==> src/rtl/des_pkg.sv <==
// Shared DES key-schedule tables and helpers (PC-1, PC-2, shift schedule, state enum).
// Used by both the encrypt and decrypt key paths.
package des_pkg;

    typedef enum logic {
        ST_IDLE = 1'b0,
        ST_RUN  = 1'b1
    } ks_state_e;

    // Left-shift amount applied going from round r-1 to round r (entry 0 = round 1).
    localparam int SHIFT_SCHED [16] = '{1, 1, 2, 2, 2, 2, 2, 2, 1, 2, 2, 2, 2, 2, 2, 1};

    localparam int PC1_TBL [56] = '{
        57, 49, 41, 33, 25, 17,  9,
         1, 58, 50, 42, 34, 26, 18,
        10,  2, 59, 51, 43, 35, 27,
        19, 11,  3, 60, 52, 44, 36,
        63, 55, 47, 39, 31, 23, 15,
         7, 62, 54, 46, 38, 30, 22,
        14,  6, 61, 53, 45, 37, 29,
        21, 13,  5, 28, 20, 12,  4
    };

    localparam int PC2_TBL [48] = '{
        14, 17, 11, 24,  1,  5,
         3, 28, 15,  6, 21, 10,
        23, 19, 12,  4, 26,  8,
        16,  7, 27, 20, 13,  2,
        41, 52, 31, 37, 47, 55,
        30, 40, 51, 45, 33, 48,
        44, 49, 39, 56, 34, 53,
        46, 42, 50, 36, 29, 32
    };

    // Key bit index n-1 feeds table entry n; the first entry lands in the result MSB.
    function automatic logic [55:0] pc1(input logic [63:0] key);
        logic [55:0] r;
        r = '0;
        for (int i = 0; i < 56; i++) begin
            r[6'(55 - i)] = key[6'(PC1_TBL[i] - 1)];
        end
        return r;
    endfunction

    function automatic logic shift_two(input logic [3:0] idx);
        return SHIFT_SCHED[idx] == 2;
    endfunction

    function automatic logic [27:0] rotr28(input logic [27:0] x, input logic two);
        return two ? {x[1:0], x[27:2]} : {x[0], x[27:1]};
    endfunction

    function automatic logic [27:0] rotl28(input logic [27:0] x, input logic two);
        return two ? {x[25:0], x[27:26]} : {x[26:0], x[27]};
    endfunction

endpackage

==> src/rtl/des_pc2.sv <==
// DES PC-2 compression: 56-bit C/D register (C in the MSBs) to 48-bit round subkey.
// Pure wiring; the loop only unrolls the table into fixed connections.
module des_pc2
    import des_pkg::*;
(
    input  logic [55:0] cd_i,
    output logic [47:0] sk_o
);

    always_comb begin
        sk_o = '0;
        for (int i = 0; i < 48; i++) begin
            sk_o[6'(47 - i)] = cd_i[6'(56 - PC2_TBL[i])];
        end
    end

endmodule

==> src/rtl/des_dec_key_stream.sv <==
// Iterative DES key scheduler emitting K16..K1 from a single C/D register.
// Optional DES_KEY_STREAM_FWD_EN adds a mode port selecting K1..K16 order instead.
module des_dec_key_stream
    import des_pkg::*;
(
    input  logic        clk,
    input  logic        rst_n,
    input  logic [63:0] key_in,
    input  logic        key_valid,
    output logic        key_ready,
    output logic [47:0] sk_out,
    output logic        sk_valid,
    input  logic        sk_ready,
    output logic [3:0]  sk_round,
    output logic        sk_last,
`ifdef DES_KEY_STREAM_FWD_EN
    input  logic        mode,
`endif
    input  logic        clear
);

    ks_state_e   state_q;
    logic        key_ready_q;
    logic        sk_valid_q;
    logic        last_q;
    logic [55:0] cd_q;
    logic [55:0] cd_d;
    logic [3:0]  round_q;
    logic [3:0]  round_d;
    logic        last_d;
    logic [55:0] pc1_key;
`ifdef DES_KEY_STREAM_FWD_EN
    logic        fwd_q;
`endif

    assign pc1_key = pc1(key_in);

    // Undoing a left shift of round r+1 lands on C_r/D_r; 16 rounds sum to 28, so C16 = C0.
    always_comb begin
        cd_d    = {rotr28(cd_q[55:28], shift_two(round_q)),
                   rotr28(cd_q[27:0],  shift_two(round_q))};
        round_d = round_q - 4'd1;
        last_d  = (round_q == 4'd1);
`ifdef DES_KEY_STREAM_FWD_EN
        if (fwd_q) begin
            cd_d    = {rotl28(cd_q[55:28], shift_two(round_q + 4'd1)),
                       rotl28(cd_q[27:0],  shift_two(round_q + 4'd1))};
            round_d = round_q + 4'd1;
            last_d  = (round_q == 4'd14);
        end
`endif
    end

    always_ff @(posedge clk or negedge rst_n) begin
        if (!rst_n) begin
            state_q     <= ST_IDLE;
            key_ready_q <= 1'b1;
            sk_valid_q  <= 1'b0;
            last_q      <= 1'b0;
            cd_q        <= '0;
            round_q     <= '0;
`ifdef DES_KEY_STREAM_FWD_EN
            fwd_q       <= 1'b0;
`endif
        end else if (clear) begin
            // Abort leaves cd/round as they are; only the handshake state is dropped.
            state_q     <= ST_IDLE;
            key_ready_q <= 1'b1;
            sk_valid_q  <= 1'b0;
            last_q      <= 1'b0;
        end else if (state_q == ST_IDLE) begin
            if (key_valid) begin
                state_q     <= ST_RUN;
                key_ready_q <= 1'b0;
                sk_valid_q  <= 1'b1;
                last_q      <= 1'b0;
                cd_q        <= pc1_key;
                round_q     <= 4'd15;
`ifdef DES_KEY_STREAM_FWD_EN
                fwd_q       <= mode;
                if (mode) begin
                    cd_q    <= {rotl28(pc1_key[55:28], 1'b0), rotl28(pc1_key[27:0], 1'b0)};
                    round_q <= 4'd0;
                end
`endif
            end
        end else if (sk_ready) begin
            if (last_q) begin
                state_q     <= ST_IDLE;
                key_ready_q <= 1'b1;
                sk_valid_q  <= 1'b0;
                last_q      <= 1'b0;
            end else begin
                cd_q    <= cd_d;
                round_q <= round_d;
                last_q  <= last_d;
            end
        end
    end

    des_pc2 u_pc2 (
        .cd_i (cd_q),
        .sk_o (sk_out)
    );

    assign key_ready = key_ready_q;
    assign sk_valid  = sk_valid_q;
    assign sk_round  = round_q;
    assign sk_last   = last_q;

endmodule

==> config.mk <==
export PLATFORM = ihp-sg13g2
export DESIGN_NAME = des_dec_key_stream
export DESIGN_NICKNAME = d
export VERILOG_FILES = /design/src/rtl/des_pkg.sv /design/src/rtl/des_pc2.sv /design/src/rtl/des_dec_key_stream.sv
export SDC_FILE = /design/constraint.sdc
export NUM_CORES = 1
export LEC_CHECK = 0
export BUFFER_PORTS_ARGS = -buffer_cell sg13g2_buf_4
export CAP_MARGIN = 20
export CORE_MARGIN = 30
export CORE_UTILIZATION = 55
export DETAILED_ROUTE_END_ITERATION = 6
export PLACE_DENSITY_LB_ADDON = 0.15
export SLEW_MARGIN = 20
export SYNTH_ARGS = -nofsm -noshare
export SYNTH_HDL_FRONTEND = slang
export SYNTH_HIERARCHICAL = 1
export SYNTH_SLANG_ARGS = --single-unit
==> constraint.sdc <==
create_clock -name clk -period 1.3 [get_ports clk]
set_input_delay 0.065 -clock clk [delete_from_list [all_inputs] [get_ports clk]]
set_output_delay 0.065 -clock clk [all_outputs]
set_load 0.05 [all_outputs]
==> impl_results.md, run 1 <==
* Status: finished, violations left
* H-tree level count at 4
* Drt total wl at 15.62 mm
* Tap Count at 0
* Fin crit period at 1.246 ns
* Worst rel slew slack at between 90% and 100%
* Worst-skew pair later-pin latency at 0.34 ns
* Die width at 178.5 µm
* Fin nets at between 600 and 700
* Top cell type's share of synthesized area at 40.62%
* Synth cell types at 25
* RSZ-0062 raised after global routing: false
* Top_reg_cell synth: dfrbpq_1
* Synth Warn # at 4
* CP startpoint: sk_round[3]
* Core area at 13,840 µm²
* Die H at 178.5 µm
* Final cycle utilization of the critical path at 95.88%
* RePlAce Congestion at 0.5217
* Routed length per placed instance at approximately 27 µm
* Antenna diodes at 0
* Total congestion overflow at 0
* Initial antenna violation count at 0
* Largest net degree at the start of global routing at 17
* Io pins at 124
* I/O Buffers at 53
* First-pass DRT Iterations at 4
* Worst-path fanout max at 6
* Share of post-route cells with drive strength above 1 at 16.52%
* Sequential power share at between 40% and 50%
* First-pass GRT wire length at about 24 mm
* Most common cell in the netlist: buf_1
* Clock share of power at 23.4%
* Int Pwr at 5.121 mW
* Dpl ws at approximately 0.032 ns
* Final setup margin at 0.05351 ns
* Root Driver: buf_4
* Failing checks: max-fanout violations
* Hold path start: sk_ready
* Fmax at 802.3 MHz
* Total power at 7.022 mW
* Number of DRC markers in iteration 0 at between 200 and 250
* Synthesized flop and latch total at 64
* Routed Antenna Nets at 0
* DR DRC count at 0
* VDD IR max at ~15 mV
* Max cap viols at 0
* CP arrival at 1.45 ns
* Cell Area, Synth at 7718 µm²
* Max-fanout violation count at 1
* Req. time, crit path at 1.51 ns
* Gr usage total at just under 7%
* CTS tree: built
* Synth cell count leaders: buf_1, dfrbpq_1, nor2b_1, a21o_1, nand3b_1
* Vias in the first global route at 3,535
* Critical path class: register to register
* Post-DP HPWL at 12.26 mm
* WHS at 0.02722 ns
* Core Rows at 31
* Setup_tns at 0 ns
* Initial core utilization at a little under three fifths
* Clock tree sinks at between 60 and 70
* Clock Tree Buf Depth at 2
* Sw Share at 27.07%
* Least-Margin Pin Slew at 0.2436 ns
* Crit end category: register
* Synth-to-Final Area Change at 15.80%
* Startpoint Class: register
* NetSw at 1.901 mW
* Final Hold Viols at 0
* Compound-Gate Fraction of Synth Area at between 10% and 20%
* Via count at 3,516
* Reg2reg start: sk_round[3]
* Syn_area_per_cell at 16.08 µm²
* Count of final setup violators at 0
* Power Density at 785.7 nW/µm²
* Clock transition at path regs at 0.03 ns
* Clock skew at 0.004518 ns
* Fill cells at 684
* TritonCTS Buffers at 17
* Min-delay worst type: input pin to register
* Synth area leader: dfrbpq_1
* DIE AREA at 31,850 µm²
* Cells after Synth at 480
* Area contributors post-synth: dfrbpq_1, mux2_1, a21o_1, nand3b_1, nor2b_1
* Mux cell area share after synthesis at 9.403%
* Register area share after synthesis at 40.62%
* Main combinational cell family by area after synthesis: simple AND/OR/NAND/NOR gates
* Vias per cell at 6.115
* XOR/XNOR share of the synthesized area at 0%
* Leak at around 370 nW
* Simple-gate portion of the synthesized area at 22.87%
* Final Max Slew Viols at 0
* Combinational Power Share at about a third
## sequential cells by signal, summed over array words and instances, names as in the netlist
name       flops
key_ready      1
sk_round       4
cd_q          56
sk_valid       1
sk_last        1
state_q        1
## power groups by stage
stage | logic, mW | clock network, mW | registers, mW
2_1_floorplan | 1.96 | 0 | 3.09
3_3_place_gp | 2.21 | 0 | 3.10
3_5_place_dp | 2.25 | 0 | 3.11
4_1_cts | 2.27 | 1.68 | 3.09
5_1_grt | 2.44 | 1.76 | 3.12
6_report | 2.29 | 1.64 | 3.09
## per-layer routing
metal / track usage (%) / vias up / part of all wire, % / wire length [µm]
Metal1: - / 1816 / - / -
Metal5: 0 / - / 0 / 0
Metal3: 9.509 / 81 / 41 / 6357
Metal4: 0 / 0 / 2.6 / 412
Metal2: 18.41 / 1619 / 57 / 8847
## worst max-delay path: stages, from the launching register on
cell and delay [ns]:
dfrbpq_1 0.21, nand4_1 0.14, buf_2 0.14, buf_1 0.14, buf_1 0.15, nand3b_1 0.07
nand4_1 0.16, a21oi_1 0.12
## per-stage QoR
stage | cells | area, µm² | utilization, %
after global routing | 575 | 8938 | 64.59
final | 575 | 8938 | 64.59
after floorplan | 501 | 7875 | -
after detailed placement | 538 | 8363 | 60.44
after CTS | 573 | 8912 | 64.41
after global placement | 537 | 8355 | 60.39
## layout by cell type, fill, tap and decap left out, types with 3 or more instances in the layout
cell type and instances:
a21o_1 56, a21oi_1 23, buf_1 71, buf_2 16, buf_4 55, buf_8 20
dfrbpq_1 61, dfrbpq_2 3, dlygate4sd3_1 3, inv_1 5, mux2_1 40, nand2_1 5
nand3b_1 49, nand4_1 17, nor2_1 20, nor2b_1 59, o21ai_1 23, or2_1 17
tielo 22
## layout make-up
cell class	instances	area, µm²	share of cell area [%]
tie	22	159.7	1.786
timing repair buffer	133	1479	16.54
sequential	64	3141	35.14
multi-input combinational	319	3631	40.62
clock buffer	32	500.8	5.603
inverter	5	27.22	0.3045
## cell families (layout without fill, tap and decap cells)
family | count (synthesis) | after routing
compound gates | 103 | 103
buf+inv | 96 | 170
flops | 64 | 64
mux | 40 | 40
other cells | 1 | 22
simple gates | 176 | 176
## final timing paths
check / endpoint / slack [ns] / cells past startpoint
worst min register to register: sk_valid / 0.32 / 2
min in group asynchronous: cd_q[55] / 0.29 / 2
worst min-delay path: sk_valid / 0.03 / 4
max in group asynchronous: sk_last / 0.54 / 4
worst max register to register: cd_q[23] / 0.05 / 7
worst max-delay path: cd_q[23] / 0.05 / 7
## repair_timing
item / CTS / global route
hold buffers: 3 / 0
setup endpoints to repair: 0 / 21
hold endpoints to repair: 9 / 0
resized for setup: 0 / 4
setup buffers: 0 / 2
Power figures use the tool's default switching activity.
==> run 2, diff against run 1 <==
--- a/config.mk
+++ b/config.mk
@@ -9,6 +9,7 @@
 export CAP_MARGIN = 20
 export CORE_MARGIN = 30
 export CORE_UTILIZATION = 55
+export CTS_BUF_LIST = sg13g2_buf_8 sg13g2_buf_16
 export DETAILED_ROUTE_END_ITERATION = 6
 export PLACE_DENSITY_LB_ADDON = 0.15
 export SLEW_MARGIN = 20
==> run 2 against run 1 <==
Net effect: largest power group unchanged; critical path depth increased by 2; clock skew barely moved; the flow still finishes with violations (max-fanout violations); worst setup slack better by 0.0092 ns; total power is 14% higher; largest cell class unchanged; non-clock buffer count decreased by 1; via count increased by 0.23%.
==> impl_results.md, run 2 (synthesis gave the netlist of run 1 again) <==
* Status: finished, violations left
* Failing checks: max-fanout violations
* Leak at 361.1 nW
* Final Util at between 60% and 70%
* First-pass DRT Iterations at 4
* RePlAce Congestion at 0.5217
* Synth-to-Final Area Change at 19.89%
* Area after DPL at 8363 µm²
* Largest net degree at the start of global routing at 17
* Clock tree sinks at between 60 and 70
* Vias per cell at just over 6
* Count of final setup violators at 0
* Vias in the first global route at 3,560
* Reg2reg setup slack at 0.08 ns
* Core area at roughly 14,000 µm²
* Core Rows at 31
* CP arrival at 1.40 ns
* Drt total wl at between 15 and 20 mm
* H-tree level count at 4
* Fin crit period at between 1 and 1.5 ns
* Req. time, crit path at ~1.5 ns
* Root Driver: buf_8
* Worst-path fanout max at 8
* Max cap viols at 0
* Tap Count at 0
* Share of post-route cells with drive strength above 1 at 16.72%
* DR DRC count at 0
* Number of DRC markers in iteration 0 at 176
* Power Density at ~870 nW/µm²
* Reg2reg start: sk_round[3]
* Final cycle utilization of the critical path at 95.18%
* Gr usage total at just under 7%
* Worst rel slew slack at 90.16%
* Fin nets at 630
* Critical path class: input pin to register
* Most frequent cells in the layout: dfrbpq_1, nor2b_1, a21o_1
* Placed cells at 538
* Die H at around 180 µm
* CP top delay family: buffers and inverters
* DIE AREA at 31,850 µm²
* Max reg flops at 56
* Commonest non-fill, non-tap cell in the layout: dfrbpq_1
* Largest register by flop count: cd_q
* I/O Buffers at 53
* Max incr delay on CP at 0.35 ns
* Clock skew at approximately 0.0050 ns
* Routed Antenna Nets at 0
* Clock Tree Buf Depth at 2
* Worst path most repeated cell: buf_2
* Min-delay worst type: input pin to register
* Fmax at 808.2 MHz
* Via count at roughly 3,500
* CTS tree: built
* Crit end category: register
* CP startpoint: key_valid
* Total congestion overflow at 0
* Final Hold Viols at 0
* Routed length per placed instance at between 20 and 30 µm
* Slowest cell on the critical path: dlygate4sd3_1
* Final instance area at 9253 µm²
* VDD IR max at about 17 mV
* Max-fanout violation count at 1
* Initial core utilization at a little under three fifths
* RSZ-0062 raised after global routing: true
* TritonCTS Buffers at 17
* Final Max Slew Viols at 0
* Levels on crit path at 9
* CP Buf/Inv Count at 5
* Post-DP HPWL at 12.26 mm
* Reg-to-Reg End: cd_q[23]
* Io pins at 124
* Non-filler cells, final at 574
* CP endpoint: cd_q[23]
* Least-Margin Pin Slew at 0.2467 ns
* Setup_tns at 0 ns
* Clock transition at path regs at 0.03 ns
* Antenna diodes at 0
* CP cell instances: dlygate4sd3_1, buf_4, nand2b_1, buf_2, buf_2, buf_1, o21ai_1, nor2b_1, a21oi_1
* Startpoint Class: input pin
* First-pass GRT wire length at 24.42 mm
* Worst-skew pair later-pin latency at 0.29 ns
* Die width at 178.5 µm
* Reg2reg path depth at 7
* Initial antenna violation count at 0
[run 2: cell count changes in the layout (fill, tap and decap cells not counted)]
cell,before,now
dlygate4sd3_1,3,2
inv_1,5,20
buf_4,55,54
buf_1,71,55
buf_8,20,5
buf_16,0,16
buf_2,16,17
[run 2: timing repair]
item | in CTS | in global routing
hold endpoints to repair | 3 | 0
setup buffers | 0 | 2
endpoints found under the setup margin | 0 | 21
resized for setup | 0 | 5
hold buffers | 2 | 0
[run 2: where the power goes]
group          internal (mW)  total, mW  switching (mW)
Sequential              2.92       3.09           0.166
Clock                   1.87       2.63           0.762
Combinational           1.15       2.30            1.15
[run 2: worst min-delay path: stages]
cell	delay (ns)
buf_4	0.07
nor2b_1	0.07
a21oi_1	0.06
[run 2: routing by layer]
| metal | vias to the layer above | track usage (%) | wire, µm | part of all wire, % |
|---|---|---|---|---|
| Metal5 | - | 0 | 0 | 0 |
| Metal4 | 0 | 0.07064 | 511 | 3.2 |
| Metal3 | 80 | 9.531 | 6379 | 40 |
| Metal2 | 1638 | 18.69 | 8998 | 57 |
| Metal1 | 1806 | - | - | - |
[run 2: layout make-up]
class | instances | area, µm²
clock inverter | 15 | 81.65
timing repair buffer | 132 | 1464
fill | 645 | 4583
tie | 22 | 159.7
sequential | 64 | 3141
multi-input combinational | 319 | 3631
clock buffer | 17 | 749.3
inverter | 5 | 27.22
[run 2: through the flow]
stage / hold WS [ns] / total power, mW / setup slack (ns)
after floorplan: 0.1620 / 5.045 / 0.04676
after global placement: 0.2629 / 5.317 / 0.03822
after detailed placement: 0.2606 / 5.363 / 0.03196
after CTS: 0.01387 / 8.025 / 0.01470
after global routing: 0.01832 / 8.317 / -0.003096
final: 0.02020 / 8.023 / 0.06269
[run 2: worst min-delay path by stage]
stage	startpoint	end	depth (start not counted)
finish	clear	cd_q[1]	3
global route	clear	cd_q[22]	3
global placement	rst_n	cd_q[55]	1
floorplan	rst_n	cd_q[0]	0
CTS	clear	cd_q[22]	3
detailed placement	rst_n	cd_q[55]	1
